[src/rtl/bin2seg_encoder_pkg.sv]
// Shared types and constants for the binary-to-7-segment encoder.
// Contents: FSM state encoding, active-low segment codes (bit0=a .. bit6=g, 0=lit),
// and a constant function for powers of ten used to derive the overflow limit.
package disp_pkg;

    localparam int unsigned SEG_W = 7;
    localparam int unsigned NIB_W = 4;

    typedef enum logic [1:0] {
        IDLE   = 2'd0,
        SHIFT  = 2'd1,
        ENCODE = 2'd2
    } state_t;

    localparam logic [SEG_W-1:0] SEG_BLANK = 7'h7F;
    localparam logic [SEG_W-1:0] SEG_DASH  = 7'h3F;
    localparam logic [SEG_W-1:0] SEG_0     = 7'h40;
    localparam logic [SEG_W-1:0] SEG_1     = 7'h79;
    localparam logic [SEG_W-1:0] SEG_2     = 7'h24;
    localparam logic [SEG_W-1:0] SEG_3     = 7'h30;
    localparam logic [SEG_W-1:0] SEG_4     = 7'h19;
    localparam logic [SEG_W-1:0] SEG_5     = 7'h12;
    localparam logic [SEG_W-1:0] SEG_6     = 7'h02;
    localparam logic [SEG_W-1:0] SEG_7     = 7'h78;
    localparam logic [SEG_W-1:0] SEG_8     = 7'h00;
    localparam logic [SEG_W-1:0] SEG_9     = 7'h10;

    // 10^n, evaluated at elaboration time for the overflow threshold
    function automatic logic [63:0] pow10(input int unsigned n);
        logic [63:0] r;
        r = 64'd1;
        for (int unsigned i = 0; i < n; i++) begin
            r = r * 64'd10;
        end
        return r;
    endfunction

endpackage

[src/rtl/bin2seg_encoder_if.sv]
// Request/response bundle of the binary-to-7-segment encoder.
// Signals: bin_i/valid_i (request), ready_o (idle), done_o (result pulse),
// number_o (DIGITS active-low 7-seg patterns, digit k at [7k+6:7k]).
// master: requester side; slave: encoder side.
interface bin2seg_encoder_if #(
    parameter int unsigned WIDTH  = 27,
    parameter int unsigned DIGITS = 8
);
    logic [WIDTH-1:0]    bin_i;
    logic                valid_i;
    logic                ready_o;
    logic                done_o;
    logic [7*DIGITS-1:0] number_o;

    modport master (output bin_i, output valid_i,
                    input  ready_o, input done_o, input number_o);
    modport slave  (input  bin_i, input valid_i,
                    output ready_o, output done_o, output number_o);
endinterface

[src/rtl/bin2seg_encoder_seg7_decode.sv]
// seg7_decode: combinational BCD nibble to active-low 7-segment pattern.
// Ports: i_bcd (4-bit BCD digit), o_seg_c (gfedcba, 0=lit). Codes above 9 show blank.
module seg7_decode
    import disp_pkg::*;
(
    input  logic [NIB_W-1:0] i_bcd,
    output logic [SEG_W-1:0] o_seg_c
);

    always_comb begin : decode
        o_seg_c = SEG_BLANK;
        case (i_bcd)
            4'd0:    o_seg_c = SEG_0;
            4'd1:    o_seg_c = SEG_1;
            4'd2:    o_seg_c = SEG_2;
            4'd3:    o_seg_c = SEG_3;
            4'd4:    o_seg_c = SEG_4;
            4'd5:    o_seg_c = SEG_5;
            4'd6:    o_seg_c = SEG_6;
            4'd7:    o_seg_c = SEG_7;
            4'd8:    o_seg_c = SEG_8;
            4'd9:    o_seg_c = SEG_9;
            default: o_seg_c = SEG_BLANK;
        endcase
    end

endmodule

[src/rtl/bin2seg_encoder.sv]
// bin2seg_encoder: sequential double-dabble conversion of an unsigned binary value
// into DIGITS active-low 7-segment patterns for a multiplexed display scanner.
// Ports: clk_i (clock), rst_ni (async active-low reset), bus (bin2seg_encoder_if.slave:
// bin_i, valid_i, ready_o, done_o, number_o).
// One shift per clock; result appears WIDTH+1 cycles after accept with a done_o pulse
// and is held until the next conversion completes.
// Optional build macro: LEADING_ZERO_BLANK_EN blanks digits above the most significant
// nonzero digit (digit 0 always shown); otherwise all digits are zero-padded.
module bin2seg_encoder
    import disp_pkg::*;
#(
    parameter int unsigned WIDTH  = 27,
    parameter int unsigned DIGITS = 8
) (
    input  logic               clk_i,
    input  logic               rst_ni,
    bin2seg_encoder_if.slave   bus
);

    localparam int unsigned BCD_W = NIB_W * DIGITS;
    localparam int unsigned SR_W  = BCD_W + WIDTH;
    localparam int unsigned NUM_W = SEG_W * DIGITS;
    localparam int unsigned CNT_W = (WIDTH > 1) ? $clog2(WIDTH) : 1;
    localparam logic [63:0] MAX_VAL = pow10(DIGITS) - 64'd1;

    state_t             r_state;
    logic [SR_W-1:0]    r_sr;
    logic [CNT_W-1:0]   r_cnt;
    logic               r_ovf;
    logic [NUM_W-1:0]   r_number;
    logic               r_done;
    logic               r_ready;

    state_t             w_state_nxt;
    logic [SR_W-1:0]    w_sr_nxt;
    logic [CNT_W-1:0]   w_cnt_nxt;
    logic               w_ovf_nxt;
    logic [NUM_W-1:0]   w_number_nxt;
    logic               w_done_nxt;
    logic               w_ready_nxt;

    logic [SR_W-1:0]    w_sr_adj;
    logic [SEG_W-1:0]   w_seg [DIGITS];
    logic [NUM_W-1:0]   w_digits;

    // Double-dabble correction: every BCD nibble >= 5 gets +3 before the shift
    always_comb begin : bcd_adjust
        w_sr_adj = r_sr;
        for (int k = 0; k < int'(DIGITS); k++) begin
            if (r_sr[WIDTH + NIB_W*k +: NIB_W] >= 4'd5) begin
                w_sr_adj[WIDTH + NIB_W*k +: NIB_W] = r_sr[WIDTH + NIB_W*k +: NIB_W] + 4'd3;
            end
        end
    end

    // One decoder per digit, fed from the BCD half of the shift register
    for (genvar g = 0; g < int'(DIGITS); g++) begin : g_dec
        seg7_decode u_dec (
            .i_bcd   (r_sr[WIDTH + NIB_W*g +: NIB_W]),
            .o_seg_c (w_seg[g])
        );
    end

    // Final digit selection: overflow dash, optional leading-zero blanking
    always_comb begin : digit_select
`ifdef LEADING_ZERO_BLANK_EN
        logic seen_nz;
        seen_nz = 1'b0;
`endif
        w_digits = '1;
        for (int k = int'(DIGITS) - 1; k >= 0; k--) begin
`ifdef LEADING_ZERO_BLANK_EN
            if (r_sr[WIDTH + NIB_W*k +: NIB_W] != 4'd0) begin
                seen_nz = 1'b1;
            end
`endif
            if (r_ovf) begin
                w_digits[SEG_W*k +: SEG_W] = SEG_DASH;
`ifdef LEADING_ZERO_BLANK_EN
            end else if (!seen_nz && (k != 0)) begin
                w_digits[SEG_W*k +: SEG_W] = SEG_BLANK;
`endif
            end else begin
                w_digits[SEG_W*k +: SEG_W] = w_seg[k];
            end
        end
    end

    // Next-state and registered-output logic
    always_comb begin : fsm_next
        w_state_nxt  = r_state;
        w_sr_nxt     = r_sr;
        w_cnt_nxt    = r_cnt;
        w_ovf_nxt    = r_ovf;
        w_number_nxt = r_number;
        w_done_nxt   = 1'b0;
        w_ready_nxt  = 1'b0;
        case (r_state)
            IDLE: begin
                if (bus.valid_i) begin
                    w_sr_nxt    = {BCD_W'(0), bus.bin_i};
                    w_cnt_nxt   = '0;
                    w_ovf_nxt   = (64'(bus.bin_i) > MAX_VAL);
                    w_state_nxt = SHIFT;
                end else begin
                    w_ready_nxt = 1'b1;
                end
            end
            SHIFT: begin
                w_sr_nxt  = {w_sr_adj[SR_W-2:0], 1'b0};
                w_cnt_nxt = r_cnt + CNT_W'(1);
                if (r_cnt == CNT_W'(WIDTH - 1)) begin
                    w_state_nxt = ENCODE;
                end
            end
            ENCODE: begin
                w_number_nxt = w_digits;
                w_done_nxt   = 1'b1;
                w_ready_nxt  = 1'b1;
                w_state_nxt  = IDLE;
            end
            default: begin
                w_state_nxt = IDLE;
                w_ready_nxt = 1'b1;
            end
        endcase
    end

    // State and output registers
    always_ff @(posedge clk_i or negedge rst_ni) begin : fsm_regs
        if (!rst_ni) begin
            r_state  <= IDLE;
            r_sr     <= '0;
            r_cnt    <= '0;
            r_ovf    <= 1'b0;
            r_number <= '1;
            r_done   <= 1'b0;
            r_ready  <= 1'b1;
        end else begin
            r_state  <= w_state_nxt;
            r_sr     <= w_sr_nxt;
            r_cnt    <= w_cnt_nxt;
            r_ovf    <= w_ovf_nxt;
            r_number <= w_number_nxt;
            r_done   <= w_done_nxt;
            r_ready  <= w_ready_nxt;
        end
    end

    assign bus.ready_o  = r_ready;
    assign bus.done_o   = r_done;
    assign bus.number_o = r_number;

endmodule
[src/flat_wrapper.sv]
// flat-port wrapper written by rule: the top's interface ports become plain ports
module bin2seg_encoder_flat import disp_pkg::*;
#(
    parameter int unsigned WIDTH  = 27,
    parameter int unsigned DIGITS = 8
)
  (clk_i, rst_ni, bus_bin_i, bus_valid_i, bus_ready_o, bus_done_o, bus_number_o);
  bin2seg_encoder_if #(.WIDTH(WIDTH), .DIGITS(DIGITS)) bus_i ();
  input  logic clk_i;
  input  logic rst_ni;
  input wire logic [$bits(bus_i.bin_i)-1:0] bus_bin_i;
  input wire logic [$bits(bus_i.valid_i)-1:0] bus_valid_i;
  output wire logic [$bits(bus_i.ready_o)-1:0] bus_ready_o;
  output wire logic [$bits(bus_i.done_o)-1:0] bus_done_o;
  output wire logic [$bits(bus_i.number_o)-1:0] bus_number_o;
  assign bus_i.bin_i = bus_bin_i;
  assign bus_i.valid_i = bus_valid_i;
  assign bus_ready_o = bus_i.ready_o;
  assign bus_done_o = bus_i.done_o;
  assign bus_number_o = bus_i.number_o;
  bin2seg_encoder #(.WIDTH(WIDTH), .DIGITS(DIGITS)) u_core (.clk_i(clk_i), .rst_ni(rst_ni), .bus(bus_i));
endmodule
[config.mk]
export PLATFORM = ihp-sg13g2
export DESIGN_NAME = bin2seg_encoder_flat
export DESIGN_NICKNAME = d
export VERILOG_FILES = /design/src/rtl/bin2seg_encoder_pkg.sv /design/src/rtl/bin2seg_encoder_if.sv /design/src/rtl/bin2seg_encoder_seg7_decode.sv /design/src/rtl/bin2seg_encoder.sv /design/src/flat_wrapper.sv
export SDC_FILE = /design/constraint.sdc
export NUM_CORES = 1
export LEC_CHECK = 0
export ABC_AREA = 1
export BUFFER_PORTS_ARGS = -buffer_cell sg13g2_buf_1
export CORE_MARGIN = 25
export CORE_UTILIZATION = 45
export CTS_CLUSTER_DIAMETER = 80
export CTS_CLUSTER_SIZE = 4
export DETAILED_ROUTE_END_ITERATION = 6
export GPL_TIMING_DRIVEN = 1
export PLACE_DENSITY = 0.73
export RECOVER_POWER = 50
export SYNTH_ARGS = -nofsm -noshare
export SYNTH_HDL_FRONTEND = slang
export SYNTH_SLANG_ARGS = --single-unit
[constraint.sdc]
create_clock -name clk_i -period 2.93 [get_ports clk_i]
set_clock_uncertainty 0.15 [all_clocks]
set_input_delay 0.586 -clock clk_i [delete_from_list [all_inputs] [get_ports clk_i]]
set_output_delay 0.586 -clock clk_i [all_outputs]
set_load 0.02 [all_outputs]
# Word level (Yosys, flattened, before mapping)
# Memory sizes are Yosys's and may differ from the RTL's.
# Index checks and enable logic that the tools add are counted.
# Widths: inputs -> output; s select.
[op_classes]
add_sub_neg = 9
magnitude_cmp = 9
n_eq_ne = 5
muxes = 26
n_reduce_logical = 5
[op_table]
columns = ["operator", "count"]
rows = [
  ["$pmux 59 s2", 1],
  ["$mux 59", 1],
  ["$mux 7", 8],
  ["$ge 4x3->1 const B", 8],
  ["$add 4x2->4 const B", 7],
  ["$mux 4", 7],
  ["$gt 27x27->1 const B", 1],
  ["$pmux 5 s2", 1],
  ["$reduce_and 2->1", 3],
  ["$add 5x1->5 const B", 1],
  ["$eq 5x5->1 const B", 1],
  ["$mux 5", 1],
  ["$mux 2", 2],
  ["$pmux 2 s2", 1],
  ["$add 3x2->3 const B", 1],
  ["$mux 3", 1],
  ["$eq 2x1->1 const B", 1],
  ["$eq 2x2->1 const B", 1],
  ["$logic_not 2->1", 1],
  ["$mux 1", 2],
  ["$ne 2x1->1 const B", 1],
  ["$ne 2x2->1 const B", 1],
  ["$pmux 1 s2", 1],
  ["$reduce_bool 2->1", 1],
]
[totals]
ff_bits = 125
rom_bits = 896
input_bits = 30
output_inout_bits = 58
wordCells = 69
n_memories = 8
[memory_table]
columns = ["memory", "depth", "word_bits", "rd", "rd_ports_with_merged_regs", "wr", "line", "text"]
rows = [
  ["(name not given)", 16, 7, 1, 0, 0, "bin2seg_encoder_seg7_decode.sv:12", "case (i_bcd)"],
  ["(name not given)", 16, 7, 1, 0, 0, "bin2seg_encoder_seg7_decode.sv:12", ""],
  ["(name not given)", 16, 7, 1, 0, 0, "bin2seg_encoder_seg7_decode.sv:12", ""],
  ["(name not given)", 16, 7, 1, 0, 0, "bin2seg_encoder_seg7_decode.sv:12", ""],
  ["(name not given)", 16, 7, 1, 0, 0, "bin2seg_encoder_seg7_decode.sv:12", ""],
  ["(name not given)", 16, 7, 1, 0, 0, "bin2seg_encoder_seg7_decode.sv:12", ""],
  ["+2 memories", "--", "--", "--", "--", "--", "--", ""],
]

# Logic depth before layout (Yosys ltp)
# Gate-level depths: netlist (run 1).
[depth]
ltp_word = 3
depth_mapped = 9
depth_no_buf = 9

# By module
# A second synthesis (run 1) with hierarchy kept.
[hier_totals]
hier_cells = 886
area_unflattened_um2 = 13139.8
[by_module_without_submodules]
columns = ["mod", "instances", "cells_each", "area_per_inst_um2", "seq_area_each_um2"]
rows = [
  ["bin2seg_encoder", 1, 670, 11252.8, 6123.6],
  ["seg7_decode", 8, 27, 235.9, 0.0],
]

# Worst setup path after synthesis (run 1)
# OpenSTA, ideal clock, no wires.
[synth_path]
path_type = "input to register"
from = "in bus_valid_i"
to = "reg u_core.r_sr[22]"
setup_time_ns = 0.127
t_arrival_ns = 1.054
t_required_ns = 2.653
path_slack_ns = 1.599
cell_stages = 6
path_buffers = 2
path_cell_list = "nand2_1 -> nand2_1 -> buf_4 -> buf_2 -> o21ai_1 -> o21ai_1"
[synth_between]
elab_chain_cells = 2
[synth_rtl]
columns = ["element", "line", "text"]
rows = [
  ["start: declaration", "flat_wrapper.sv:12", "input wire logic [$bits(bus_i.valid_i)-1:0] bus_valid_i;"],
  ["$ne 2x2->1 (no source line)", "--", ""],
  ["$reduce_and 2->1 (no source line)", "--", ""],
  ["end signal: assignment", "bin2seg_encoder.sv:141", "r_sr <= w_sr_nxt;"],
  ["end: declaration", "bin2seg_encoder.sv:27", "logic [SR_W-1:0] r_sr;"],
]
# Every way passes these cells.
# A chain may end at the register's enable or synchronous reset.

# Worst setup path in the final report (run 1)
[layout_path]
from = "reg u_core.r_state[0]"
to = "reg u_core.r_sr[6]"
[layout_between]
elab_chain_cells = 3
elab_cells_between_ends = 6
cone_classes = "eq/ne (2); mux (1); reduce/logical (3)"
[layout_rtl]
columns = ["element", "line", "text"]
rows = [
  ["start: declaration", "bin2seg_encoder.sv:26", "state_t r_state;"],
  ["start signal: assignment", "bin2seg_encoder.sv:140", "r_state <= w_state_nxt;"],
  ["$eq 2x1->1 / $logic_not 2->1 (equally long branches)", "bin2seg_encoder.sv:98", "case (r_state)"],
  ["$reduce_bool 2->1 (no source line) / $ne 2x2->1 (equally long branches)", "--", ""],
  ["$reduce_and 2->1 (no source line)", "--", ""],
]
# Parallel ways exist; a longest one is shown, timed or not.

==> flow_summary.toml, run 1 <==
[detailed_routing]
wl_metal3_mm = 9.92
drtPass1Iterations = 4
dr_wl_metal4_microns = 490
wirelength_mm = 22.0
drc_errors = 0
viasPerCell = 5.75
dr.first_iter.drc_count = 244
wl_metal2_mm = 11.5
ant_nets = 0
wl_per_cell_microns = 22.6
num_vias = 5579

[hold_path]
holdPathEnd = "u_core.bus.number_o[10]$_DFFE_PN1P_"
hold_start = "u_core.bus.number_o[10]$_DFFE_PN1P_"
hold_path_depth = 2
hp-class = "register to register"

[outcome]
status = "finished with violations"
violations = "fanout limit"

[pwr]
switchingPower_w = 0.00203
switching_share_pct = 27.4
p_per_area_nw_per_um2 = 534
p_leak_nw = 798
p_int_w = 0.00537
vdd_drop_max_uv = 7340
power_frac_comb_pct = 23.8
seq_power_share_pct = 45.7
clkPwrFrac_pct = 30.5

[logic_synthesis]
synth_seq_cells = 125
netlist_instances = 807
yosysSeqAreaShare_pct = 52.7
synth_warnings = 1
ys_types = 22
synth_area_sq_um = 11600
post_synth.cell_area_avg_sq_um = 14.4
syn_nets = 837

[floorplanning]
core-area_sq_um = 25400
start_util_pct = 45.8
tap_cells = 0
die_x_microns = 211
die_h_microns = 211
ios = 88
die_area_sq_um = 44400
fp-row-count = 42

[cells_and_area]
layout-drive-gt1-share_pct = 5.88
instances_no_fill = 970
layout.area.seq_sq_um = 6120
area_delta_synth_final_pct = 19.2
fin_util_pct = 54.6
final_cell_mix = "173 x o21ai_1, 153 x buf_1, 139 x nand2_1"
layout_commonest_cell = "o21ai_1"
multi_input_area_sq_um = 4370
n_antenna_cell = 0
nets = 999
fillers = 1431

[timing]
drv_fanout = 1
setup_tns_ps = 0
fmax_mhz = 614
worst_pin_slew_ps = 314
slew_headroom_pct = 87.5
rsz0062_at_grt = "false"
setup_viol = 0
post-route-period-util_pct = 55.6
timing.final.max_slew_violations = 0
period_minus_slack_ps = 1630
fin_ws_ps = 1300
hold_viol = 0

[global_route]
grt_pass1_wl_mm = 34.5
track_usage_pct = 6.58
grt_antenna_before_repair = 0
grt_overflow = 0
grt_start_max_net_pins = 17
grt_pass1_vias = 5613

[worst_setup_path]
crit_fanout = 8
cp_slowest_stage_delay_ps = 220
crit_top_cell = "buf_1"
crit_chain = "nand2_1 -> buf_1 -> inv_1 -> buf_1 -> buf_1 -> nor2_1 -> o21ai_1"
ff2ff_path_depth = 7
cp-end-kind = "register"
cp.required_ps = 3010
rr_endpoint = "u_core.r_sr[6]$_DFFE_PN0P_"
reg2reg_from = "u_core.r_state[0]$_DFFE_PN0P_"
start_kind = "register"
r2r_slack_ps = 1300
cp_data_arrival_time_ps = 1710
cp_slowest_cell = "dfrbpq_1"
worstSetupPathType = "register to register"
worst-path-buf-inv = 4
critPathTopFamily = "buffers and inverters"

[cts]
clockBufferDepth = 3
h-tree-depth = 5
cts_buffers = 49
cts_hold_buf = 0
post-cts-setup-buffer-count = 0
cts_resized = 0
cts_tree = "done"
cts-root-buf = "buf_8"
clk_pin_slew_worst_paths_ps = 20
cts.sinks = 125
clk_latency_ps = 360

[place]
port_buffers = 87
place_hpwl_mm = 16.6
dp_slack_ps = 1010
place.gp.congestion = 0.501
dp_cells = 918

[flow_run]
drv_cap = 0
registers in the layout (all words and copies together) (netlist names):
signal,flops
u_core.bus.number_o,56
u_core.r_ovf,1
u_core.r_state,2
u_core.r_sr,59
u_core.bus.done_o,1
u_core.r_cnt,5
u_core.bus.ready_o,1
worst max-delay path by stage:
stage                                             start                           to  slack (ps)  cells past startpoint
after floorplan                             bus_valid_i  u_core.r_sr[22]$_DFFE_PN0P_        1600                      6
after detailed placement                    bus_valid_i   u_core.r_sr[4]$_DFFE_PN0P_        1010                      8
after global placement                      bus_valid_i   u_core.r_sr[2]$_DFFE_PN0P_        1060                      8
after global routing      u_core.r_state[0]$_DFFE_PN0P_   u_core.r_sr[6]$_DFFE_PN0P_        1150                      7
final                     u_core.r_state[0]$_DFFE_PN0P_   u_core.r_sr[6]$_DFFE_PN0P_        1300                      7
after CTS                 u_core.r_state[0]$_DFFE_PN0P_   u_core.r_sr[4]$_DFFE_PN0P_        1270                      7
cells in the mapped netlist, drive strengths merged:
| library cell | n | area share, % |
|---|---|---|
| o21ai | 173 | 14 |
| nand2 | 139 | 8.7 |
| inv | 132 | 6.3 |
| dfrbpq | 125 | 53 |
| nor2 | 73 | 4.8 |
| nand3 | 51 | 4.0 |
| buf | 42 | 3.3 |
| a21oi | 20 | 1.6 |
| a22oi | 11 | 1.0 |
| nand3b | 10 | 1.1 |
| a21o | 8 | 0.88 |
| nand2b | 8 | 0.63 |
| nor3 | 6 | 0.47 |
| xnor2 | 5 | 0.63 |
| nand4 | 2 | 0.19 |
| nor4 | 2 | 0.19 |
stage by stage:
step | cell area [sq um] | hold WS [ps] | power (W)
after CTS | 13900 | 141 | 0.00742
after detailed placement | 12300 | 132 | 0.00514
final | 13800 | 138 | 0.00740
after global routing | 13800 | 156 | 0.00779
after global placement | 12300 | 127 | 0.00510
after floorplan | 11600 | 118 | 0.00472
metal layers:
metal / GRT usage (%) / vias to the layer above / share of wire [%]
Metal5: 0 / - / 0
Metal4: 0.167 / 0 / 2.2
Metal3: 10.7 / 97 / 45
Metal2: 16.0 / 2449 / 53
Metal1: - / 3033 / -
power by group through the flow:
stage	Sequential [W]	Combinational, W	Clock [W]
6_report	0.00338	0.00176	0.00225
2_1_floorplan	0.00326	0.00146	0
5_1_grt	0.00343	0.00200	0.00236
4_1_cts	0.00338	0.00176	0.00227
3_3_place_gp	0.00339	0.00171	0
3_5_place_dp	0.00340	0.00174	0
logic make-up after synthesis:
family | Yosys count | share of synthesized area, %
flops | 125 | 52.7
simple gates | 291 | 20.0
compound gates | 212 | 17.0
xor+xnor | 5 | 0.625
buf+inv | 174 | 9.56
area by class of cell:
class	instances	area share, %
multi-input combinational	508	31.6
clock inverter	3	0.118
sequential	125	44.2
inverter	132	5.20
timing repair buffer	153	8.02
clock buffer	49	10.9
tightest hold or removal path: cells and delay by family, from the launching register on:
kind | cells | cell delay, ps
flops | 1 | 170
simple gates | 1 | 40
compound gates | 1 | 40
(Power assumes the default switching activity.)
==> inputs of run 2 (changes only) <==
==> constraint.sdc (replaced) <==
create_clock -name clk_i -period 1.5 [get_ports clk_i]
set_clock_uncertainty 0.15 [all_clocks]
set_input_delay 0.3 -clock clk_i [delete_from_list [all_inputs] [get_ports clk_i]]
set_output_delay 0.3 -clock clk_i [all_outputs]
set_load 0.02 [all_outputs]
==> run 2 against run 1 <==
Effect of this change: the run still ends with fanout limit unresolved; critical path depth fell by 1; wire length is 1.8% higher; worst hold slack got worse by 120 ps; sequential cell count stayed put; sequential share of layout area fell by 0.59 points; die area unchanged; combinational power increased by 97%; maximum frequency increased by 21%; via count up 1.2%.
==> flow_summary.toml, run 2 (synthesis results as in run 1) <==
[outcome]
status = "finished with violations"
violations = "fanout limit"

[cts]
clockBufferDepth = 3
cts_buffers = 49
cts-root-buf = "buf_8"
cts.sinks = 125
post-cts-setup-buffer-count = 0
clk_pin_slew_worst_paths_ps = 20
cts_resized = 0
cts_tree = "done"
cts_hold_buf = 7
clk_latency_ps = 360
h-tree-depth = 5

[hold_path]
hp-class = "input pin to register"
hold_start = "bus_bin_i[25]"

[floorplanning]
die_x_microns = 211
tap_cells = 0
die_area_sq_um = 44400
fp-row-count = 42
core-area_sq_um = 25400
ios = 88
start_util_pct = 45.8
die_h_microns = 211

[worst_setup_path]
cp.required_ps = 1570
cp-end-kind = "register"
cp_data_arrival_time_ps = 1420
reg2reg_from = "u_core.r_state[0]$_DFFE_PN0P_"
crit_fanout = 8
crit_path_start = "u_core.r_state[0]$_DFFE_PN0P_"
worstSetupPathType = "register to register"
start_kind = "register"

[timing]
setup_viol = 0
timing.final.max_slew_violations = 0
rsz0062_at_grt = "false"
setup_tns_ps = 0
post-route-period-util_pct = 89.5
fmax_mhz = 745
hold_viol = 0
drv_fanout = 1
worst_pin_slew_ps = 267
period_minus_slack_ps = 1340
fin_ws_ps = 157
slew_headroom_pct = 89.4

[detailed_routing]
num_vias = 5647
viasPerCell = 5.74
drc_errors = 0
ant_nets = 0
wl_per_cell_microns = 22.7
drtPass1Iterations = 7
dr.first_iter.drc_count = 309
wirelength_mm = 22.3

[cells_and_area]
largest_register_ffs = 59
area_delta_synth_final_pct = 20.9
n_antenna_cell = 0
final_cell_mix = "173 x o21ai_1, 157 x buf_1, 139 x nand2_1"
instances_no_fill = 984
design_area_sq_um = 14000
layout_commonest_cell = "o21ai_1"
nets = 1013
regMostFlops = "u_core.r_sr"
layout-drive-gt1-share_pct = 6.20

[pwr]
totalPowerFinal_w = 0.0145
vdd_drop_max_uv = 11900
p_per_area_nw_per_um2 = 1030
p_leak_nw = 790

[place]
place_hpwl_mm = 16.9
dp_cells = 925
place_area_sq_um = 12700
port_buffers = 87
dp_slack_ps = 170
place.gp.congestion = 0.501

[global_route]
grt_pass1_vias = 5852
grt_start_max_net_pins = 17
grt_antenna_before_repair = 0
track_usage_pct = 6.79
grt_overflow = 0
grt_pass1_wl_mm = 36.2

[flow_run]
drv_cap = 0
==> run 2: power breakdown <==
part,total (W),switching (W),internal [W]
registers,0.00662,0.000533,0.00609
clock network,0.00440,0.00124,0.00316
logic,0.00346,0.00218,0.00128
==> run 2: worst max-delay path, stage by stage, from the launching register on <==
cell      delay (ps)
dfrbpq_1         200
nand2_1          100
buf_1            180
buf_1            190
buf_1            180
o21ai_1          100
o21ai_1          110
==> run 2: cell type report <==
| class | count | area, sq um |
|---|---|---|
| repair buffers | 167 | 1300 |
| clock inverters | 3 | 16.3 |
| multi-input cells | 508 | 4370 |
| flip-flops and latches | 125 | 6120 |
| inverters | 132 | 720 |
| clock buffers | 49 | 1500 |
| fillers | 1419 | 11300 |
==> run 2: path summary, 6_finish.rpt <==
check / endpoint / slack (ps) / depth (start not counted)
min reg2reg: u_core.bus.number_o[10]$_DFFE_PN1P_ / 140 / 2
max in group asynchronous: u_core.bus.number_o[7]$_DFFE_PN1P_ / 500 / 3
min in group asynchronous: u_core.bus.number_o[25]$_DFFE_PN1P_ / 290 / 2
max reg2reg: u_core.r_sr[9]$_DFFE_PN0P_ / 160 / 6
max: u_core.r_sr[9]$_DFFE_PN0P_ / 160 / 6
min: u_core.r_sr[25]$_DFFE_PN0P_ / 20 / 3
==> run 2: stage by stage <==
step           hold WS, ps  util [%]
2_1_floorplan          118         -
3_3_place_gp           128      50.1
3_5_place_dp           134      50.1
4_1_cts              0.169      56.5
5_1_grt               3.95      55.3
6_report              18.6      55.3
==> run 2: metal layers <==
metal	vias up	wire [microns]	share of wire (%)	global-route usage, %
Metal1	3054	-	-	-
Metal2	2495	12100	54	16.9
Metal3	98	9770	44	10.9
Metal4	0	459	2.1	0
Metal5	-	0	0	0
==> inputs of run 3 (changes only) <==
==> constraint.sdc (replaced) <==
create_clock -name clk_i -period 1.4 [get_ports clk_i]
set_clock_uncertainty 0.15 [all_clocks]
set_input_delay 0.28 -clock clk_i [delete_from_list [all_inputs] [get_ports clk_i]]
set_output_delay 0.28 -clock clk_i [all_outputs]
set_load 0.02 [all_outputs]
==> run 3 against run 2 <==
Effect of this change: the run still ends with fanout limit unresolved; non-clock buffer count up 22; sequential power up 7.3%; via count up 0.32%; core utilization up 1.1 points; die area unchanged; count of clock-buffer cells in the layout unchanged; clock power up 7.0%; sequential cell count unchanged; first-iteration DRC count up 17%.
==> flow_summary.toml, run 3 (synthesis results as in run 1) <==
[timing]
worst_pin_slew_ps = 274
fin_ws_ps = 103
rsz0062_at_grt = "false"
slew_headroom_pct = 89.1
period_minus_slack_ps = 1300
fmax_mhz = 771
drv_fanout = 1
timing.final.max_slew_violations = 0
setup_viol = 0
post-route-period-util_pct = 92.6
hold_viol = 0

[outcome]
violations = "fanout limit"
status = "finished with violations"

[pwr]
p_per_area_nw_per_um2 = 1080
vdd_drop_max_uv = 34300
p_leak_nw = 778

[worst_setup_path]
start_kind = "register"
crit_fanout = 8
cp_slowest_stage_delay_ps = 230
crit_chain = "nand2_2 -> buf_1 -> buf_1 -> nor4_1 -> a21oi_1 -> o21ai_1"
critPathTopFamily = "buffers and inverters"
crit_top_cell = "buf_1"
cp.required_ps = 1490
cp_data_arrival_time_ps = 1380
worstSetupPathType = "register to register"
cp-end-kind = "register"
worst-path-buf-inv = 2
cp_slowest_cell = "dfrbpq_1"

[cts]
cts_buffers = 49
cts-root-buf = "buf_8"
h-tree-depth = 5
cts_tree = "done"
cts.sinks = 125
clockBufferDepth = 3
clk_latency_ps = 360
post-cts-setup-buffer-count = 0
clk_pin_slew_worst_paths_ps = 20

[floorplanning]
core-area_sq_um = 25400
tap_cells = 0
fp-row-count = 42
die_h_microns = 211
start_util_pct = 45.8
die_x_microns = 211
die_area_sq_um = 44400
ios = 88

[cells_and_area]
design_area_sq_um = 14300
nets = 1035
regMostFlops = "u_core.r_sr"
largest_register_ffs = 59
area_delta_synth_final_pct = 23.3
n_antenna_cell = 0
layout_commonest_cell = "o21ai_1"
layout-drive-gt1-share_pct = 6.86
fin_util_pct = 56.4
final_cell_mix = "173 x o21ai_1, 162 x buf_1, 138 x nand2_1"
instances_no_fill = 1006

[place]
place_area_sq_um = 12600
dp_cells = 935
port_buffers = 87
place_hpwl_mm = 17.1
dp_slack_ps = -21.3
place.gp.congestion = 0.497

[global_route]
track_usage_pct = 6.88
grt_pass1_vias = 5797
grt_antenna_before_repair = 0
grt_overflow = 0
grt_pass1_wl_mm = 36.3
grt_start_max_net_pins = 17

[detailed_routing]
ant_nets = 0
dr.first_iter.drc_count = 363
wirelength_mm = 22.5
drtPass1Iterations = 4
wl_per_cell_microns = 22.3
drc_errors = 0
num_vias = 5665
viasPerCell = 5.63

[hold_path]
hp-class = "input pin to register"

[flow_run]
drv_cap = 0
==> run 3: cell types whose count changed in the layout (fill, tap and decap cells not counted), sizes merged <==
cell         delta
buf            +10
dlygate4sd3    +12
==> run 3: metal layers <==
| metal | wire [microns] | track usage [%] | part of all wire, % | vias up |
|---|---|---|---|---|
| Metal5 | 0 | 0 | 0 | - |
| Metal4 | 635 | 0.167 | 2.8 | 0 |
| Metal3 | 10000 | 11.1 | 45 | 113 |
| Metal2 | 11800 | 16.9 | 53 | 2443 |
| Metal1 | - | - | - | 3109 |
==> run 3: worst paths after layout <==
kind                                          startpoint  slack [ps]  cells after the start                             endpoint
max reg2reg                u_core.r_state[0]$_DFFE_PN0P_         100                      6          u_core.r_sr[49]$_DFFE_PN0P_
max in group asynchronous                         rst_ni         470                      3   u_core.bus.number_o[6]$_DFFE_PN1P_
min reg2reg                  u_core.r_sr[26]$_DFFE_PN0P_         130                      2          u_core.r_sr[27]$_DFFE_PN0P_
min                                        bus_bin_i[23]           4                      3          u_core.r_sr[23]$_DFFE_PN0P_
min in group asynchronous                         rst_ni         180                      2  u_core.bus.number_o[33]$_DFFE_PN1P_
max                        u_core.r_state[0]$_DFFE_PN0P_         100                      6          u_core.r_sr[49]$_DFFE_PN0P_
==> run 3: worst reg2reg max path, stage by stage (launching register included) <==
cell and delay, ps:
dfrbpq_1 230, nand2_2 110, buf_1 160, buf_1 190, nor4_1 180, a21oi_1 90, o21ai_1 50
==> run 3: timing repair <==
item / CTS / global route
endpoints found under the setup margin: 0 / 28
endpoints found under the hold margin: 19 / 0
hold buffers: 19 / 0
resized for setup: 0 / 2
==> run 3: area by class of cell <==
cell class	count	area, sq um
clock buffers	49	1500
clock inverters	3	16.3
fillers	1416	11100
inverters	132	722
multi-input cells	508	4380
flip-flops and latches	125	6120
repair buffers	189	1560
==> run 3: metrics by stage <==
step | hold slack [ps] | TNS, ps | power, W
finish | 4.38 | 0 | 0.0155
global route | 0.935 | 0 | 0.0164
CTS | 11.9 | 0 | 0.0156
detailed placement | 132 | -96.6 | 0.0108
global placement | 127 | 0 | 0.0108
floorplan | 118 | 0 | 0.00987
==> run 3: report_power, final <==
group / internal (W) / switching, W / total (W)
Clock: 0.00338 / 0.00133 / 0.00471
Sequential: 0.00653 / 0.000575 / 0.00710
Combinational: 0.00140 / 0.00232 / 0.00371
